--- src/rtl/trim_dac_loader_if.sv ---
// trim_dac_loader_if
//   Write/commit request bus feeding trim_dac_loader.
//   wr_valid  : trim write request (source holds until wr_ready)
//   wr_ready  : loader can accept a write or commit this cycle
//   wr_ch     : channel index; values >= NUM_CH are rejected
//   wr_code   : 12-bit DAC code for wr_ch
//   wr_commit : request a DAC update, with a write or on its own
//   master = request source, slave = trim_dac_loader.
interface trim_dac_loader_if;
  logic        wr_valid;
  logic        wr_ready;
  logic [3:0]  wr_ch;
  logic [11:0] wr_code;
  logic        wr_commit;

  modport master (
    output wr_valid, wr_ch, wr_code, wr_commit,
    input  wr_ready
  );

  modport slave (
    input  wr_valid, wr_ch, wr_code, wr_commit,
    output wr_ready
  );
endinterface

--- src/rtl/trim_dac_loader.sv ---
// trim_dac_loader
//   Upstream front end for trim_dac_ctrl. Takes per-channel 12-bit trim codes,
//   writes them into the trim LUT as two 7-bit halves, and on commit fires a
//   single-cycle load_dacs strobe followed by a LUT write lockout that covers
//   the whole DAC shift-out.
//
// Ports
//   clk40, rst : 40 MHz clock, asynchronous active-high reset
//   wr         : write/commit request bus (slave side)
//   lut_in     : LUT write data (7 bits)
//   lut_addr   : LUT write address, 2*ch for the low half, 2*ch+1 for the high
//   lut_we     : LUT write enable
//   load_dacs  : one-cycle start strobe to trim_dac_ctrl
//   busy       : high from the load_dacs cycle until the lockout expires
//   err_pulse  : one-cycle pulse when an out-of-range channel write is accepted
//
// Optional build macro TRIM_SHADOW_RB_EN
//   Adds rb_ch (in, 4) and rb_code (out, 12): registered readback of a shadow
//   copy of the last code written per channel, 0 for rb_ch >= NUM_CH.
module trim_dac_loader #(
  parameter int unsigned BUSY_CYCLES = 640,
  parameter int unsigned NUM_CH      = 9
) (
  input  logic              clk40,
  input  logic              rst,
  trim_dac_loader_if.slave  wr,
  output logic [6:0]        lut_in,
  output logic [4:0]        lut_addr,
  output logic              lut_we,
  output logic              load_dacs,
  output logic              busy,
  output logic              err_pulse
`ifdef TRIM_SHADOW_RB_EN
  ,
  input  logic [3:0]        rb_ch,
  output logic [11:0]       rb_code
`endif
);

  localparam int unsigned       CW       = $clog2(BUSY_CYCLES + 1);
  localparam logic [CW-1:0]     CNT_LOAD = CW'(BUSY_CYCLES - 1);
  localparam logic [4:0]        NUM_CH_W = 5'(NUM_CH);

  typedef enum logic [2:0] {IDLE, WR_LO, WR_HI, TRIG, BUSY} state_t;

  state_t        state;
  logic [3:0]    ch_q;
  logic [11:0]   code_q;
  logic          commit_q;
  logic [CW-1:0] cnt;
  logic          pending;
  logic          ch_ok;

  assign ch_ok       = ({1'b0, wr.wr_ch} < NUM_CH_W);
  assign wr.wr_ready = (state == IDLE) & ~rst;

  always_ff @(posedge clk40 or posedge rst) begin
    if (rst) begin
      state     <= IDLE;
      ch_q      <= '0;
      code_q    <= '0;
      commit_q  <= 1'b0;
      cnt       <= '0;
      pending   <= 1'b0;
      lut_in    <= '0;
      lut_addr  <= '0;
      lut_we    <= 1'b0;
      load_dacs <= 1'b0;
      busy      <= 1'b0;
      err_pulse <= 1'b0;
    end else begin
      lut_we    <= 1'b0;
      load_dacs <= 1'b0;
      err_pulse <= 1'b0;
      unique case (state)
        IDLE: begin
          if (wr.wr_valid && ch_ok) begin
            ch_q     <= wr.wr_ch;
            code_q   <= wr.wr_code;
            commit_q <= wr.wr_commit;
            lut_we   <= 1'b1;
            lut_addr <= {wr.wr_ch, 1'b0};
            lut_in   <= wr.wr_code[6:0];
            state    <= WR_LO;
          end else if (wr.wr_valid || wr.wr_commit) begin
            err_pulse <= wr.wr_valid;
            if (wr.wr_commit) begin
              load_dacs <= 1'b1;
              busy      <= 1'b1;
              pending   <= 1'b0;
              state     <= TRIG;
            end
          end
        end
        WR_LO: begin
          lut_we   <= 1'b1;
          lut_addr <= {ch_q, 1'b1};
          lut_in   <= {2'b00, code_q[11:7]};
          state    <= WR_HI;
        end
        WR_HI: begin
          if (commit_q) begin
            load_dacs <= 1'b1;
            busy      <= 1'b1;
            pending   <= 1'b0;
            state     <= TRIG;
          end else begin
            state <= IDLE;
          end
        end
        TRIG: begin
          cnt   <= CNT_LOAD;
          state <= BUSY;
          if (wr.wr_commit) pending <= 1'b1;
        end
        BUSY: begin
          if (cnt == '0) begin
            // A commit landing on the final lockout cycle is treated as pending
            // so it is not silently dropped on the way back to IDLE.
            if (pending || wr.wr_commit) begin
              load_dacs <= 1'b1;
              pending   <= 1'b0;
              state     <= TRIG;
            end else begin
              busy  <= 1'b0;
              state <= IDLE;
            end
          end else begin
            cnt <= cnt - 1'b1;
            if (wr.wr_commit) pending <= 1'b1;
          end
        end
        default: state <= IDLE;
      endcase
    end
  end

`ifdef TRIM_SHADOW_RB_EN
  logic [11:0] shadow [NUM_CH];

  always_ff @(posedge clk40 or posedge rst) begin
    if (rst) begin
      for (int unsigned i = 0; i < NUM_CH; i++) shadow[i] <= '0;
      rb_code <= '0;
    end else begin
      if (state == WR_HI) shadow[ch_q] <= code_q;
      rb_code <= ({1'b0, rb_ch} < NUM_CH_W) ? shadow[rb_ch] : '0;
    end
  end
`endif

endmodule

--- src/flat_wrapper.sv ---
// flat-port wrapper written by rule: the top's interface ports become plain ports
module trim_dac_loader_flat 
#(
  parameter int unsigned BUSY_CYCLES = 640,
  parameter int unsigned NUM_CH      = 9
)
  (clk40, rst, lut_in, lut_addr, lut_we, load_dacs, busy, err_pulse, wr_wr_valid, wr_wr_ch, wr_wr_code, wr_wr_commit, wr_wr_ready);
  trim_dac_loader_if wr_i ();
  input  logic clk40;
  input  logic rst;
  output logic [6:0] lut_in;
  output logic [4:0] lut_addr;
  output logic lut_we;
  output logic load_dacs;
  output logic busy;
  output logic err_pulse;
  input wire logic [$bits(wr_i.wr_valid)-1:0] wr_wr_valid;
  input wire logic [$bits(wr_i.wr_ch)-1:0] wr_wr_ch;
  input wire logic [$bits(wr_i.wr_code)-1:0] wr_wr_code;
  input wire logic [$bits(wr_i.wr_commit)-1:0] wr_wr_commit;
  output wire logic [$bits(wr_i.wr_ready)-1:0] wr_wr_ready;
  assign wr_i.wr_valid = wr_wr_valid;
  assign wr_i.wr_ch = wr_wr_ch;
  assign wr_i.wr_code = wr_wr_code;
  assign wr_i.wr_commit = wr_wr_commit;
  assign wr_wr_ready = wr_i.wr_ready;
  trim_dac_loader #(.BUSY_CYCLES(BUSY_CYCLES), .NUM_CH(NUM_CH)) u_core (.clk40(clk40), .rst(rst), .wr(wr_i), .lut_in(lut_in), .lut_addr(lut_addr), .lut_we(lut_we), .load_dacs(load_dacs), .busy(busy), .err_pulse(err_pulse));
endmodule
--- config.mk ---
export PLATFORM = ihp-sg13g2
export DESIGN_NAME = trim_dac_loader_flat
export DESIGN_NICKNAME = d
export VERILOG_FILES = /design/src/rtl/trim_dac_loader_if.sv /design/src/rtl/trim_dac_loader.sv /design/src/flat_wrapper.sv
export SDC_FILE = /design/constraint.sdc
export NUM_CORES = 1
export LEC_CHECK = 0
export ABC_AREA = 1
export BUFFER_PORTS_ARGS = -buffer_cell sg13g2_buf_2
export CORE_ASPECT_RATIO = 1.5
export CORE_MARGIN = 25
export CORE_UTILIZATION = 45
export CTS_CLUSTER_SIZE = 6
export DETAILED_ROUTE_END_ITERATION = 8
export PLACE_DENSITY_LB_ADDON = 0.05
export SLEW_MARGIN = 20
export SYNTH_ARGS = -nofsm -noshare
export SYNTH_HDL_FRONTEND = slang
export SYNTH_SLANG_ARGS = --single-unit
--- constraint.sdc ---
create_clock -name clk40 -period 3.1 [get_ports clk40]
set_input_delay 0.62 -clock clk40 [delete_from_list [all_inputs] [get_ports clk40]]
set_output_delay 0.62 -clock clk40 [all_outputs]
set_load 0.01 [all_outputs]
--- ihp-sg13g2_excerpts/config.mk ---
# From ihp-sg13g2/config.mk (excerpt)
# The design's config.mk overrides what is set with ?=.
export DONT_USE_CELLS += \
sg13g2_lgcp_1 \
sg13g2_sighold \
sg13g2_slgcp_1 \
sg13g2_dfrbp_2
export MIN_ROUTING_LAYER    ?= Metal2
export MAX_ROUTING_LAYER    ?= Metal5
--- ihp-sg13g2_excerpts/tech.lef ---
# From ihp-sg13g2/lef/sg13g2_tech.lef (excerpt)
LAYER Metal1
  TYPE ROUTING ;
  DIRECTION HORIZONTAL ;
  PITCH 0.42 ;
  WIDTH 0.16 ;
END Metal1
LAYER Metal2
  TYPE ROUTING ;
  DIRECTION VERTICAL ;
  PITCH 0.48 ;
  WIDTH 0.20 ;
END Metal2
LAYER Metal3
  TYPE ROUTING ;
  DIRECTION HORIZONTAL ;
  PITCH 0.42 ;
  WIDTH 0.20 ;
END Metal3
LAYER Metal4
  TYPE ROUTING ;
  DIRECTION VERTICAL ;
  PITCH 0.48 ;
  WIDTH 0.20 ;
END Metal4
LAYER Metal5
  TYPE ROUTING ;
  DIRECTION HORIZONTAL ;
  PITCH 0.42 ;
  WIDTH 0.20 ;
END Metal5
# From ihp-sg13g2/lef/sg13g2_stdcell.lef (excerpt)
SITE CoreSite
  CLASS CORE ;
  SIZE 0.48 BY 3.78 ;
END CoreSite
--- ihp-sg13g2_excerpts/setRC.tcl ---
# From ihp-sg13g2/setRC.tcl (excerpt)
# Resistance in kohm and capacitance in pF, per um of wire. Final timing uses extracted values instead.
set_layer_rc -layer Metal2 -resistance 2.53519E-03 -capacitance 1.69121E-04
set_layer_rc -layer Metal3 -resistance 1.54329E-03 -capacitance 1.82832E-04
set_layer_rc -layer Metal4 -resistance 6.31424E-04 -capacitance 1.66454E-04
set_layer_rc -layer Metal5 -resistance 6.84051E-04 -capacitance 8.57431E-05
set_wire_rc -signal -resistance 2.07259E-03 -capacitance 1.73072E-04
set_wire_rc -clock -resistance 2.48603E-03 -capacitance 1.44812E-04
--- ihp-sg13g2_excerpts/cells.lib ---
/* Parts of the Liberty data used for synthesis and timing (excerpt, values as in the source).
   Cells: for some kinds of gate, the type with the most instances after synthesis (run 1). It also
   covers part of the worst setup path after synthesis (run 1). Some of that path's arcs have their
   delay table, in full. Other cells, attributes and tables are omitted. */
/* ihp-sg13g2/lib/sg13g2_stdcell_typ_1p20V_25C.lib */
library (sg13g2_stdcell_typ_1p20V_25C) {
  delay_model : table_lookup;
  capacitive_load_unit (1,pf);
  leakage_power_unit : "1pW";
  time_unit : "1ns";
  voltage_unit : "1V";
  nom_temperature : 25;
  nom_voltage : 1.2;
  operating_conditions (sg13g2_stdcell_typ_1p20V_25C) {
    process : 1;
    temperature : 25;
    voltage : 1.2;
  }
  lu_table_template (TIMING_DELAY_7x7ds1) {
    variable_1 : input_net_transition;
    variable_2 : total_output_net_capacitance;
  }
  cell (sg13g2_buf_1) {
    area : 7.2576;
    pin (X) {
      direction : "output";
      function : "A";
      max_capacitance : 0.3;
      timing () {
        related_pin : "A";
        timing_sense : positive_unate;
        timing_type : combinational;
        cell_rise (TIMING_DELAY_7x7ds1) {
          index_1 ("0.0186, 0.0966, 0.174, 0.3294, 0.6408, 1.263, 2.5074");
          index_2 ("0.001, 0.0234, 0.039, 0.0648, 0.108, 0.18, 0.3");
          values ( \
            "0.0497009, 0.115315, 0.158891, 0.230819, 0.350969, 0.551218, 0.884669", \
            "0.0829743, 0.149228, 0.192875, 0.26469, 0.385024, 0.585176, 0.91895", \
            "0.103788, 0.170779, 0.214343, 0.286279, 0.406452, 0.606907, 0.940268", \
            "0.132908, 0.202704, 0.246186, 0.317797, 0.437829, 0.63809, 0.971759", \
            "0.172056, 0.249008, 0.292117, 0.363637, 0.483223, 0.683356, 1.01661", \
            "0.224761, 0.315172, 0.358203, 0.429152, 0.5489, 0.747993, 1.08054", \
            "0.295565, 0.406667, 0.45348, 0.525325, 0.64542, 0.845755, 1.1786" \
          );
        }
      }
    }
    pin (A) {
      direction : "input";
      capacitance : 0.00226339;
      rise_capacitance : 0.00229273;
      fall_capacitance : 0.00223405;
    }
  }
  cell (sg13g2_dfrbpq_1) {
    area : 48.9888;
    cell_leakage_power : 510.516;
    pin (Q) {
      direction : "output";
      function : "IQ";
      max_capacitance : 0.3;
    }
    pin (CLK) {
      direction : "input";
      capacitance : 0.00276968;
      rise_capacitance : 0.00296935;
      fall_capacitance : 0.00253673;
    }
    pin (D) {
      direction : "input";
      capacitance : 0.00141962;
      rise_capacitance : 0.00140953;
      fall_capacitance : 0.00142972;
    }
    pin (RESET_B) {
      direction : "input";
      capacitance : 0.00508666;
      rise_capacitance : 0.00509659;
      fall_capacitance : 0.00507838;
    }
    ff (IQ,IQN) {
      clear : "RESET_B'";
      clocked_on : "CLK";
      next_state : "D";
    }
  }
  cell (sg13g2_inv_1) {
    area : 5.4432;
    cell_leakage_power : 63.0032;
    pin (Y) {
      direction : "output";
      function : "!(A)";
      max_capacitance : 0.3;
    }
    pin (A) {
      direction : "input";
      capacitance : 0.00286745;
      rise_capacitance : 0.0029192;
      fall_capacitance : 0.00281571;
    }
  }
  cell (sg13g2_nand2_1) {
    area : 7.2576;
    cell_leakage_power : 81.2456;
    pin (Y) {
      direction : "output";
      function : "!(A*B)";
      max_capacitance : 0.3;
    }
    pin (A) {
      direction : "input";
      capacitance : 0.00288593;
      rise_capacitance : 0.00292764;
      fall_capacitance : 0.00284422;
    }
    pin (B) {
      direction : "input";
      capacitance : 0.00297812;
      rise_capacitance : 0.00309603;
      fall_capacitance : 0.0028602;
    }
  }
  cell (sg13g2_nor2_1) {
    area : 7.2576;
    cell_leakage_power : 82.9235;
    pin (Y) {
      direction : "output";
      function : "!(A+B)";
      max_capacitance : 0.3;
    }
    pin (A) {
      direction : "input";
      capacitance : 0.00304068;
      rise_capacitance : 0.00301218;
      fall_capacitance : 0.00306918;
    }
    pin (B) {
      direction : "input";
      capacitance : 0.00291906;
      rise_capacitance : 0.00299277;
      fall_capacitance : 0.00284534;
    }
  }
  cell (sg13g2_nor3_1) {
    area : 9.072;
    pin (Y) {
      direction : "output";
      function : "!(A+B+C)";
      max_capacitance : 0.3;
      timing () {
        related_pin : "A";
        timing_sense : negative_unate;
        timing_type : combinational;
        cell_rise (TIMING_DELAY_7x7ds1) {
          index_1 ("0.0186, 0.0966, 0.174, 0.3294, 0.6408, 1.263, 2.5074");
          index_2 ("0.001, 0.0234, 0.039, 0.0648, 0.108, 0.18, 0.3");
          values ( \
            "0.0767666, 0.275602, 0.412142, 0.637529, 1.01487, 1.64369, 2.69153", \
            "0.10234, 0.302984, 0.439952, 0.666129, 1.04405, 1.67329, 2.72087", \
            "0.117871, 0.324683, 0.461865, 0.68812, 1.06613, 1.6956, 2.74491", \
            "0.138629, 0.36402, 0.503558, 0.730314, 1.10864, 1.73853, 2.78774", \
            "0.162883, 0.429912, 0.579687, 0.813857, 1.19485, 1.82446, 2.87327", \
            "0.189889, 0.530382, 0.701577, 0.958264, 1.3575, 1.99605, 3.04455", \
            "0.23146, 0.67351, 0.885641, 1.18532, 1.63072, 2.31122, 3.38852" \
          );
        }
      }
    }
    pin (A) {
      direction : "input";
      capacitance : 0.00301098;
      rise_capacitance : 0.00297013;
      fall_capacitance : 0.00305182;
    }
    pin (B) {
      direction : "input";
      capacitance : 0.00302226;
      rise_capacitance : 0.00301265;
      fall_capacitance : 0.00303188;
    }
    pin (C) {
      direction : "input";
      capacitance : 0.00289876;
      rise_capacitance : 0.00297618;
      fall_capacitance : 0.00282134;
    }
  }
  cell (sg13g2_o21ai_1) {
    area : 9.072;
    cell_leakage_power : 126.64;
    pin (Y) {
      direction : "output";
      function : "!((A1+A2)*B1)";
      max_capacitance : 0.3;
    }
    pin (A1) {
      direction : "input";
      capacitance : 0.00337155;
      rise_capacitance : 0.00346418;
      fall_capacitance : 0.00327892;
    }
    pin (A2) {
      direction : "input";
      capacitance : 0.0033406;
      rise_capacitance : 0.00352754;
      fall_capacitance : 0.00315366;
    }
    pin (B1) {
      direction : "input";
      capacitance : 0.00320963;
      rise_capacitance : 0.00329962;
      fall_capacitance : 0.00311964;
    }
  }
}
# After elaboration in Yosys (flattened, before gate mapping)
# Index checks and enable logic that the tools add are counted.
dict set report word_totals {
  input_bits 20
  output_inout_bits 17
  ff_bits 47
}
dict set report op_classes {
  muxes 40
  bitwise 2
  eq_ne 15
  order_cmp 1
  n_addsub 1
  reduce_logical 15
}
# op count
set ops {}
lappend ops {{$mux W1} 23}
lappend ops {{$pmux W10 S2} 1}
lappend ops {{$pmux W3 S5} 1}
lappend ops {{$pmux W7 S2} 1}
lappend ops {{$mux W3} 4}
lappend ops {{$ne A2 B2 Y1 const B} 6}
lappend ops {{$logic_not A10 Y1} 1}
lappend ops {{$mux W10} 1}
lappend ops {{$pmux W5 S2} 1}
lappend ops {{$sub A10 B1 Y10 const B} 1}
lappend ops {{$ne A3 B3 Y1 const B} 3}
lappend ops {{$mux W7} 1}
lappend ops {{$reduce_and A7 Y1} 1}
lappend ops {{$eq A3 B2 Y1 const B} 2}
lappend ops {{$pmux W1 S3} 2}
lappend ops {{$reduce_and A2 Y1} 3}
lappend ops {{$reduce_and A6 Y1} 1}
lappend ops {{$mux W5} 1}
lappend ops {{$lt A4 B4 Y1 const B} 1}
lappend ops {{$mux W2} 2}
lappend ops {{$ne A2 B1 Y1 const B} 2}
lappend ops {{$pmux W1 S4} 1}
lappend ops {{$reduce_bool A2 Y1} 2}
lappend ops {{$reduce_bool A4 Y1} 1}
lappend ops {{other kinds (10)} 11}

# Depth between registers and ports, before layout
# Gate-level depths: netlist (run 1).
dict set report logic_depth {
  word_depth 4
  ltp_mapped 8
  mapped_depth_nobuf 8
}

# Least setup slack after synthesis (run 1)
# No wires, ideal clock.
dict set report synth_timing {
  path_type {in2reg}
  start {in wr_wr_ch[0]}
  end {reg u_core.code_q[10]}
  stages 5
  path_slack_ps 1661
  t_arrival_ps 1318
  cell_sequence {nor3_1 > o21ai_1 > nor2_1 > buf_1 > mux2_1}
}
dict set report synth_between {
  elab_chain_cells 3
}
# element line
set synth_rtl {}
lappend synth_rtl {{start, declared} flat_wrapper.sv:18} ;# input wire logic [$bits(wr_i.wr_ch)-1:0] wr_wr_ch;
lappend synth_rtl {{$lt A4 B4 Y1} trim_dac_loader.sv:54} ;# assign ch_ok = ({1'b0, wr.wr_ch} < NUM_CH_W);
lappend synth_rtl {{$logic_and A1 B1 Y1} trim_dac_loader.sv:77} ;# if (wr.wr_valid && ch_ok) begin
lappend synth_rtl {{$reduce_and A2 Y1 (no source line)} -}
lappend synth_rtl {{end signal, assigned} trim_dac_loader.sv:79} ;# code_q <= wr.wr_code;
lappend synth_rtl {{end, declared} trim_dac_loader.sv:48} ;# logic [11:0] code_q;
# No other way between the ends.
# A chain may end at the register's enable or synchronous reset.

# Final worst setup path (run 1)
dict set report layout_timing {
  start {reg u_core.cnt[0]}
  end {reg u_core.cnt[2]}
}
dict set report layout_between {
  elab_chain_cells 3
}
# element line
set layout_rtl {}
lappend layout_rtl {{start, declared} trim_dac_loader.sv:50} ;# logic [CW-1:0] cnt;
lappend layout_rtl {{start signal, assigned} trim_dac_loader.sv:129} ;# cnt <= cnt - 1'b1;
lappend layout_rtl {{$sub A10 B1 Y10 or $logic_not A10 Y1 (tied branches)} {trim_dac_loader.sv:129, trim_dac_loader.sv:117}}
lappend layout_rtl {{$mux W10 or $ne A2 B2 Y1 (tied branches)} -}
lappend layout_rtl {{$pmux W10 S2 or $reduce_and A2 Y1 (tied branches)} -}
# Several ways; a longest one is shown, not always the timed one. The select of a mux whose other input is x is not followed.

# Cells and area after synthesis (run 1), for the excerpt's cell types
# cell count total_area_um2
set synth_cells_by_type {}
lappend synth_cells_by_type {nand2_1 47 341.1}
lappend synth_cells_by_type {dfrbpq_1 40 1959.6}
lappend synth_cells_by_type {inv_1 34 185.1}
lappend synth_cells_by_type {o21ai_1 19 172.4}
lappend synth_cells_by_type {nor2_1 11 79.8}
lappend synth_cells_by_type {nor3_1 6 54.4}
lappend synth_cells_by_type {buf_1 4 29.0}
lappend synth_cells_by_type {{types not in the excerpt (13)} 48 545.9}
lappend synth_cells_by_type {{all cells} 209 3367.3}

# Slew, load and delay along the worst setup path after synthesis (run 1)
# No wires, ideal clock.
dict set report synth_path_start {
  path_type {in2reg}
  port_arrival_ns 0.6200
}
# cell pins edge_in_out input_transition_ns load_pF arc_delay_ns
set synth_arcs {}
lappend synth_arcs {nor3_1 {A -> Y} {fall -> rise} 0.0000 0.0035 0.0931}
lappend synth_arcs {o21ai_1 {A2 -> Y} {rise -> fall} 0.0829 0.0057 0.0803}
lappend synth_arcs {nor2_1 {B -> Y} {fall -> rise} 0.0530 0.0134 0.1220}
lappend synth_arcs {buf_1 {A -> X} {rise -> rise} 0.1309 0.0409 0.2076}
lappend synth_arcs {mux2_1 {S -> X} {rise -> fall} 0.1745 0.0014 0.1946}
dict set report synth_path_end {
  t_arrival_ns 1.3176
  required_time_ns 2.9784
  path_slack_ns 1.6607
}

==> results_dict.tcl, run 1 <==
set metrics [dict create \
    status "finished clean" \
    die_h_um 156 \
    min_to "u_core.lut_in[5]" \
    power_density_nw_per_um2 465 \
    avgSynthCellArea_um2 16.1 \
    hpwl_um 4840 \
    drcViolationCount 0 \
    die_x_um 121 \
    crit_path_end_kind "register" \
    synth_compound_area_share_pct 7.97 \
    syn_nets 229 \
    setup-tns-final_ps 0 \
    antennaDiodeCount 0 \
    cp.arrival_ps 1790 \
    final_core_util_pct 54.2 \
    htree_levels 3 \
    max_stage_delay_ps 250 \
    synthCells 209 \
    worst_path_max_delay_cell "nand4_1" \
    ir_worst_vdd_mv 4.15 \
    wl_um 6060 \
    start_util_pct 47.1 \
    ff2ff_path_depth 10 \
    clk_pin_slew_ps 40 \
    vias_per_cell 5.58 \
    r2r_end "u_core.cnt[2]" \
    syn-cell-area_um2 3370 \
    nNetsFinal 285 \
    period_share_pct 54.4 \
    cts-resized-gates 0 \
    io_buffers 36 \
    metal2_length_um 3640 \
    cts_buffers 9 \
    worstSkewPairLatency_ps 220 \
    num_rows 27 \
    yosysUniqueCellTypes 20 \
    first_pass_iters 4 \
    clockBufferDepth 2 \
    slew_viol_final 0 \
    worst-path-max-fanout 8 \
    r2r_slack_ps 1410 \
    hp-class "reg2reg" \
    wl_metal4_um 78 \
    hold_viol_final 0 \
    cap_violations 0 \
    antenna_left 0 \
    synth_comb_area_leader "simple AND/OR/NAND/NOR gates" \
    worst_pin_slew_ps 359 \
    grt_pass1_vias 1495 \
    clock_skew_ps 5.30 \
    layout_common_cells "nand2_1 (47), dfrbpq_1 (40), buf_2 (36)" \
    holdBufCountCts 0 \
    worst-path-buf-inv 2 \
    holdPathStages 2 \
    p_comb_share_pct 26.9 \
    rsz0062_at_grt "false" \
    synth_mux_area_share_pct 2.69 \
    drt_iter0_drc 79 \
    yosys_warnings 1 \
    worstSetupPathType "reg2reg" \
    max_slew_margin_pct 85.7 \
    p_sw_uw 470 \
    synthXorXnorAreaFrac_pct 0.862 \
    gr-usage-all-layers_pct 4.79 \
    die_area_um2 18800 \
    ys_seq_area_share_pct 58.2 \
    seq_power_share_pct 61.1 \
    cts_tree "built" \
    post_cts.repair.setup_buffers 0 \
    yosys.area_share.simple_pct 23.2 \
    r2r_start "u_core.cnt[0]" \
    grt_antenna_before_repair 0 \
    nWellTaps 0 \
    wl_metal3_um 2340 \
    ys_ff_latch 40 \
    drv_fanout 0 \
    grt-ovfl-total 0 \
    p_leak_nw 221 \
    ioPinCount 37 \
    worstHoldStart "u_core.lut_in[5]" \
    drive_gt1_share_pct 19.0 \
    wire_per_inst_um 23.0 \
    routabilityCongestion 0.528 \
    synthToLayoutAreaGrowth_pct 15.0 \
    cp_cell_sequence "nor2_2 > nand4_1 > nor3_2 > nand4_1 > nand2_2 > buf_1 > nand2_2 > buf_1 > nand2_1 > nand2_1" \
    core_area_um2 7150 \
    finalCriticalPeriod_ps 1690 \
    cts.sinks 40 \
    max_freq_mhz 593 \
    critical_path.top_delay_family "simple AND/OR/NAND/NOR gates" \
    cellInternalPower_mw 1.33 \
    power_frac_clock_pct 11.9 \
    cts-root-buf "buf_4" \
    grt_max_degree 9 \
    dr_total_vias 1467 \
    setup_viol 0 \
    switching_share_pct 26.1 \
    crit_required_ps 3210 \
    grt_first_pass_wirelength_um 9500 \
    startpoint_type "register" \
    layout_commonest_cell "nand2_1" \
]
-- how the worst max path moves through the flow --
stage                              from                to  slack, ps  cells after the start
after global routing      u_core.cnt[0]     u_core.cnt[2]       1180                     10
after global placement      wr_wr_ch[1]  u_core.lut_in[3]       1320                      7
after detailed placement    wr_wr_ch[0]  u_core.lut_in[6]       1300                      8
after floorplan                     rst       u_core.busy       1580                      1
after CTS                 u_core.cnt[0]     u_core.cnt[3]       1390                     10
final                     u_core.cnt[0]     u_core.cnt[2]       1410                     10
-- power by group through the flow --
stage	clock, mW	combinational (mW)	sequential (mW)
2_1_floorplan	0	0.321	1.11
3_3_place_gp	0	0.496	1.11
5_1_grt	0.242	0.560	1.12
3_5_place_dp	0	0.490	1.11
4_1_cts	0.223	0.495	1.10
6_report	0.215	0.485	1.10
-- stage by stage --
step / total power, mW / setup WS, ps / cells / hold slack [ps] / cell area, um2
floorplan: 1.43 / 1580 / 209 / 270 / 3370
global placement: 1.61 / 1320 / 254 / 282 / 3740
detailed placement: 1.60 / 1300 / 254 / 283 / 3740
CTS: 1.82 / 1390 / 263 / 295 / 3870
global route: 1.92 / 1180 / 263 / 312 / 3870
finish: 1.80 / 1410 / 263 / 292 / 3870
-- area by class of cell --
type	count	area (um2)
clock buffers	9	131
fillers	419	3280
inverters	34	185
multi-input cells	130	1170
flip-flops and latches	40	1960
repair buffers	50	428
-- synth_stat cells, drive strengths merged --
master  instances  area [um2]
xnor2           1        14.5
a21o            1        12.7
nor2b           2        18.1
mux2            5        90.7
a21oi           2        18.1
buf             5        52.6
nand2          49         363
o21ai          19         172
nor3            8        87.1
nand3          21         191
xor2            1        14.5
a22oi           6        65.1
nor2           12        90.7
inv            34         185
dfrbpq         40        1960
nand4           3        32.7
-- sequential cells by signal (all words and copies together) (netlist names) --
name and flops:
u_core.load_dacs 1, u_core.lut_in 7, u_core.lut_addr 5, u_core.code_q 5, u_core.cnt 10, u_core.commit_q 1, u_core.lut_we 1, u_core.pending 1
u_core.state 3, u_core.ch_q 4, u_core.err_pulse 1, u_core.busy 1
-- worst min-delay path: cells and delay by family, from the launching register on --
kind	cells	cell delay [ps]
compound gates	1	40
flops	1	180
simple gates	1	40
-- layer usage --
layer / up-vias / track usage [%] / share of wire (%)
Metal3: 8 / 6.33 / 39
Metal1: 816 / - / -
Metal2: 643 / 13.7 / 60
Metal5: - / 0 / 0
Metal4: 0 / 0 / 1.3
-- cells by family (layout without fill, tap and decap cells) --
kind of cell | Yosys count | count (layout)
simple gates | 95 | 95
flops | 40 | 40
buf+inv | 39 | 93
compound gates | 28 | 28
mux | 5 | 5
xor+xnor | 2 | 2
Power figures use the tool's default switching activity.
==> run 2, diff against run 1 <==
==> constraint.sdc (replaced) <==
create_clock -name clk40 -period 1.62 [get_ports clk40]
set_input_delay 0.324 -clock clk40 [delete_from_list [all_inputs] [get_ports clk40]]
set_output_delay 0.324 -clock clk40 [all_outputs]
set_load 0.01 [all_outputs]
==> run 2 against run 1 <==
Against the previous run:
- register-to-register slack got worse by 1100 ps
- sequential share of layout area decreased by 0.72 points
- final area rose by 1.5%
- fmax rose by 31%
- clock power increased by 93%
- flip-flop and latch count is the same
- core utilization rose by 0.79 points
- cell count up 2.7%
==> results_dict.tcl, run 2 (synthesis results as in run 1) <==
set metrics [dict create \
    status "finished clean" \
    max_freq_mhz 777 \
    ir_worst_vdd_mv 4.32 \
    startpoint_type "register" \
    hold_viol_final 0 \
    antennaDiodeCount 0 \
    nNetsFinal 292 \
    vias_per_cell 5.34 \
    clockBufferDepth 2 \
    cts.sinks 40 \
    die_x_um 121 \
    final_area_um2 3930 \
    clk_pin_slew_ps 40 \
    die_area_um2 18800 \
    period_share_pct 79.4 \
    worstSetupPathType "reg2reg" \
    seq_power_share_pct 60.8 \
    cp_cell_sequence "nor2_2 > nand4_1 > nor3_2 > nand4_1 > nand2_2 > buf_1 > nand3_1 > nand2_1" \
    worstSkewPairLatency_ps 220 \
    io_buffers 36 \
    clock_skew_ps 6.13 \
    p_comb_share_pct 27.2 \
    hpwl_um 4830 \
    post_cts.repair.setup_buffers 0 \
    finalCriticalPeriod_ps 1290 \
    holdBufCountCts 0 \
    die_h_um 156 \
    cap_violations 0 \
    reg_top3 "u_core.cnt x10, u_core.lut_in x7" \
    grt_pass1_vias 1509 \
    setup_viol 0 \
    wire_per_inst_um 22.5 \
    slew_viol_final 0 \
    setup-tns-final_ps 0 \
    cp.arrival_ps 1390 \
    antenna_left 0 \
    core_area_um2 7150 \
    drt_iter0_drc 95 \
    htree_levels 3 \
    worst_pin_slew_ps 304 \
    num_rows 27 \
    nFillCells 455 \
    p_sw_uw 903 \
    cts-resized-gates 0 \
    switching_share_pct 26.0 \
    synthToLayoutAreaGrowth_pct 16.7 \
    max_slew_margin_pct 87.9 \
    start_util_pct 47.1 \
    grt_max_degree 9 \
    ioPinCount 37 \
    dpl_cell_area_um2 3800 \
    p_leak_nw 210 \
    grt_antenna_before_repair 0 \
    cts_buffers 9 \
    nWellTaps 0 \
    cts-root-buf "buf_4" \
    power_density_nw_per_um2 882 \
    cp_common_cell "nand4_1" \
    cellInternalPower_mw 2.56 \
    dr_total_vias 1443 \
    max_stage_delay_ps 230 \
    power_frac_clock_pct 12.0 \
    crit_path_end_kind "register" \
    drv_fanout 0 \
    grt_first_pass_wirelength_um 9680 \
    layout_common_cells "nand2_1 (47), dfrbpq_1 (40), buf_2 (39)" \
    layout_commonest_cell "nand2_1" \
    drive_gt1_share_pct 19.6 \
    regMostFlops "u_core.cnt" \
    hp-class "in2reg" \
    wl_um 6060 \
    worst-path-max-fanout 7 \
    cts_tree "built" \
    routabilityCongestion 0.537 \
    rsz0062_at_grt "false" \
    instances_no_fill 270 \
    gr-usage-all-layers_pct 4.83 \
    drcViolationCount 0 \
    grt-ovfl-total 0 \
    crit_required_ps 1730 \
    worst_path_max_delay_cell "dfrbpq_1" \
    largest_reg_flops 10 \
    place_inst 261 \
    first_pass_iters 4 \
]
==> run 2: final cells by class <==
class                   count  area (um2)  area share, %
clock buffers               9         131           3.32
inverters                  34         185           4.71
multi-input cells         130        1170           29.8
flip-flops and latches     40        1960           49.9
repair buffers             57         484           12.3
==> run 2: routing by layer <==
layer / track usage (%) / vias to the layer above / wire (um)
Metal5: 0 / - / 0
Metal2: 13.5 / 602 / 3770
Metal3: 6.62 / 7 / 2260
Metal1: - / 834 / -
Metal4: 0 / 0 / 39
==> run 2: power groups by stage <==
stage | Clock (mW) | Sequential [mW] | Combinational, mW
final | 0.415 | 2.11 | 0.944
after global routing | 0.470 | 2.14 | 1.10
after CTS | 0.430 | 2.11 | 0.971
after detailed placement | 0 | 2.13 | 0.964
after global placement | 0 | 2.12 | 0.956
after floorplan | 0 | 2.12 | 0.614
==> run 2: worst max-delay path: cells and delay by family (launching register included) <==
kind,cells,cell delay [ps]
buffers and inverters,1,160
DFF,1,230
and+or+nand+nor,7,770
==> run 2: final timing paths <==
path / slack (ps) / cells after the start / end / startpoint
setup / recovery: 330 / 8 / u_core.cnt[6] / u_core.cnt[0]
hold / removal: 270 / 2 / u_core.err_pulse / wr_wr_valid
setup reg to reg: 330 / 8 / u_core.cnt[6] / u_core.cnt[0]
hold reg to reg: 290 / 2 / u_core.lut_in[5] / u_core.lut_in[5]
max in group asynchronous: 810 / 4 / u_core.lut_in[2] / rst
min in group asynchronous: 450 / 2 / u_core.ch_q[2] / rst
==> run 2: per-stage QoR <==
stage          power [mW]  worst slack, ps  hold WS [ps]  utilization, %
4_1_cts              3.51              312           253            54.9
5_1_grt              3.71              203           240            54.9
3_3_place_gp         3.08              268           278            53.1
6_report             3.47              333           266            54.9
3_5_place_dp         3.09              244           280            53.1
2_1_floorplan        2.74              392           270               -
==> run 3, diff against run 2 <==
--- a/config.mk
+++ b/config.mk
@@ -5,7 +5,7 @@
 export SDC_FILE = /design/constraint.sdc
 export NUM_CORES = 1
 export LEC_CHECK = 0
-export ABC_AREA = 1
+export ABC_AREA = 0
 export BUFFER_PORTS_ARGS = -buffer_cell sg13g2_buf_2
 export CORE_ASPECT_RATIO = 1.5
 export CORE_MARGIN = 25
==> constraint.sdc (replaced) <==
create_clock -name clk40 -period 1.2 [get_ports clk40]
set_input_delay 0.24 -clock clk40 [delete_from_list [all_inputs] [get_ports clk40]]
set_output_delay 0.24 -clock clk40 [all_outputs]
set_load 0.01 [all_outputs]
==> run 3 against run 2 <==
Against the previous run:
- cell count decreased by 1.1%
- wire length increased by 15%
- combinational power increased by 43%
- worst hold slack got worse by 71 ps
- sequential share of layout area decreased by 3.1 points
- synthesized cell count decreased by 3.3%
- critical path depth decreased by 4
==> results_dict.tcl, run 3 <==
set metrics [dict create \
    status "finished clean" \
    startpoint_type "register" \
    finalCriticalPeriod_ps 1130 \
    io_buffers 36 \
    yosysUniqueCellTypes 29 \
    grt_max_degree 9 \
    path_depth 4 \
    drv_fanout 0 \
    cts_tree "built" \
    cts-root-buf "buf_4" \
    worstSetupPathType "reg2out" \
    max_stage_delay_ps 230 \
    cts_buffers 9 \
    ys_ff_latch 40 \
    worst_pin_slew_ps 354 \
    worst-path-max-fanout 8 \
    cp.arrival_ps 890 \
    worstHoldStart "wr_wr_code[7]" \
    synthCells 202 \
    clockBufferDepth 2 \
    synth_ff_type "dfrbpq_1" \
    htree_levels 3 \
    hp-class "in2reg" \
    worst-path-buf-inv 2 \
    power_density_nw_per_um2 1120 \
    cts.sinks 40 \
    first_pass_iters 4 \
    clk_pin_slew_ps 40 \
    place_inst 253 \
    die_x_um 123 \
    holdBufCountCts 0 \
    syn_nets 222 \
    synth_common_cells "dfrbpq_1 (40), o21ai_1 (23), inv_1 (20), nand2_1 (13), nor2_1 (13)" \
    slew_viol_final 0 \
    crit_required_ps 960 \
    num_rows 28 \
    drcViolationCount 0 \
    avgSynthCellArea_um2 17.7 \
    nFillCells 427 \
    ioPinCount 37 \
    synthToLayoutAreaGrowth_pct 17.3 \
    die_h_um 159 \
    start_util_pct 47.0 \
    setup-tns-final_ps 0 \
    instances_no_fill 267 \
    period_share_pct 94.1 \
    critical_path.top_delay_family "flip-flops" \
    hpwl_um 5610 \
    largest_reg_flops 10 \
    drt_iter0_drc 115 \
    reg_top3 "u_core.cnt x10, u_core.lut_in x7" \
    max_freq_mhz 885 \
    routabilityCongestion 0.497 \
    ys_seq_area_share_pct 54.7 \
    clock_skew_ps 6.05 \
    cp_cell_sequence "nor3_2 > buf_8 > and2_1 > buf_2" \
    nNetsFinal 289 \
    wire_per_inst_um 26.1 \
    fin_hold_ws_ps 195 \
    syn-cell-area_um2 3580 \
    synthTopCellsByArea "dfrbpq_1 (55%), mux2_1 (6.1%), o21ai_1 (5.8%)" \
    regMostFlops "u_core.cnt" \
    wl_um 6980 \
    ff2ff_path_depth 6 \
    antennaDiodeCount 0 \
    cap_violations 0 \
    yosysTopAreaCell "dfrbpq_1" \
    grt_antenna_before_repair 0 \
    ir_worst_vdd_mv 8.10 \
    antenna_left 0 \
    vias_per_cell 6.20 \
    nWellTaps 0 \
    core_area_um2 7620 \
    die_area_um2 19600 \
    worstSkewPairLatency_ps 230 \
    grt_first_pass_wirelength_um 11200 \
    gr-usage-all-layers_pct 5.18 \
    crit_path_end_kind "output pin" \
    drive_gt1_share_pct 24.3 \
    layout_commonest_cell "buf_2" \
    yosys_warnings 1 \
    synth_top_area_share_pct 54.7 \
    hold_viol_final 0 \
    max_slew_margin_pct 85.9 \
    grt-ovfl-total 0 \
    grt_pass1_vias 1660 \
    p_leak_nw 237 \
    r2r_start "u_core.state[0]" \
    setup_viol 0 \
    worst_path_max_delay_cell "dfrbpq_2" \
    layout_common_cells "buf_2 (45), dfrbpq_1 (37), o21ai_1 (23)" \
    holdPathStages 2 \
    cp-startpoint "u_core.state[0]" \
    final_core_util_pct 55.1 \
    rsz0062_at_grt "false" \
    yosysMostFrequentCell "dfrbpq_1" \
    dr_total_vias 1655 \
]
## run 3: changes by cell type after synthesis, moves of 5 or more
cell / change
nand2_1: -34
nand4_1: +7
and2_1: +5
nand3_1: -13
a21oi_1: +7
mux2_1: +7
a21o_1: +11
inv_1: -14
## run 3: power breakdown
group	switching, mW	internal [mW]
registers	0.256	2.54
clock network	0.291	0.274
logic	0.680	0.668
## run 3: what timing repair did
action | 4_1_cts | 5_1_grt
pin swaps | 0 | 5
setup endpoints to repair | 1 | 13
gates resized for setup | 3 | 3
endpoints found under the hold margin | 0 | 0
setup buffers | 0 | 5
## run 3: final cells by class
type | count | area, um2 | share of cell area, %
Sequential cell | 40 | 1970 | 46.8
Inverter | 20 | 111 | 2.64
Multi-Input combinational cell | 136 | 1440 | 34.4
Timing Repair Buffer | 62 | 548 | 13.1
Clock buffer | 9 | 131 | 3.11
## run 3: logic make-up after synthesis
| logic type | after synthesis | synth area share (%) |
|---|---|---|
| buffers and inverters | 26 | 4.92 |
| flip-flops | 40 | 54.7 |
| AND/OR/NAND/NOR | 71 | 18.8 |
| AO/OA/AOI/OAI | 52 | 15.1 |
| XOR/XNOR | 1 | 0.405 |
| multiplexers | 12 | 6.08 |
## run 3: layer usage
metal	part of all wire [%]	up-vias	wire, um	track usage (%)
Metal1	-	871	-	-
Metal5	0	-	0	0
Metal4	1.3	0	88	0
Metal2	62	754	4300	15.0
Metal3	37	30	2590	6.76
## run 3: worst paths after layout
check	endpoint	slack [ps]
worst min-delay path	u_core.code_q[7]	200
worst max-delay path	wr_wr_ready	70
max in group asynchronous	u_core.cnt[8]	600
min in group asynchronous	u_core.code_q[8]	230
worst max register to register	u_core.ch_q[0]	110
worst min register to register	u_core.lut_addr[0]	290
## run 3: per-stage QoR
stage          instance area, um2  setup WS (ps)  total power [mW]
2_1_floorplan                3580            187              3.63
3_3_place_gp                 4010           48.3              4.07
3_5_place_dp                 4010           24.6              4.13
4_1_cts                      4150           6.34              4.73
5_1_grt                      4200           3.71              5.00
6_report                     4200           70.4              4.71
## run 3: worst reg2reg max path, delay by kind of cell, from the launching register on
kind,cells,stage delay (ps)
buf+inv,3,380
simple gates,2,210
mux,1,160
flops,1,230
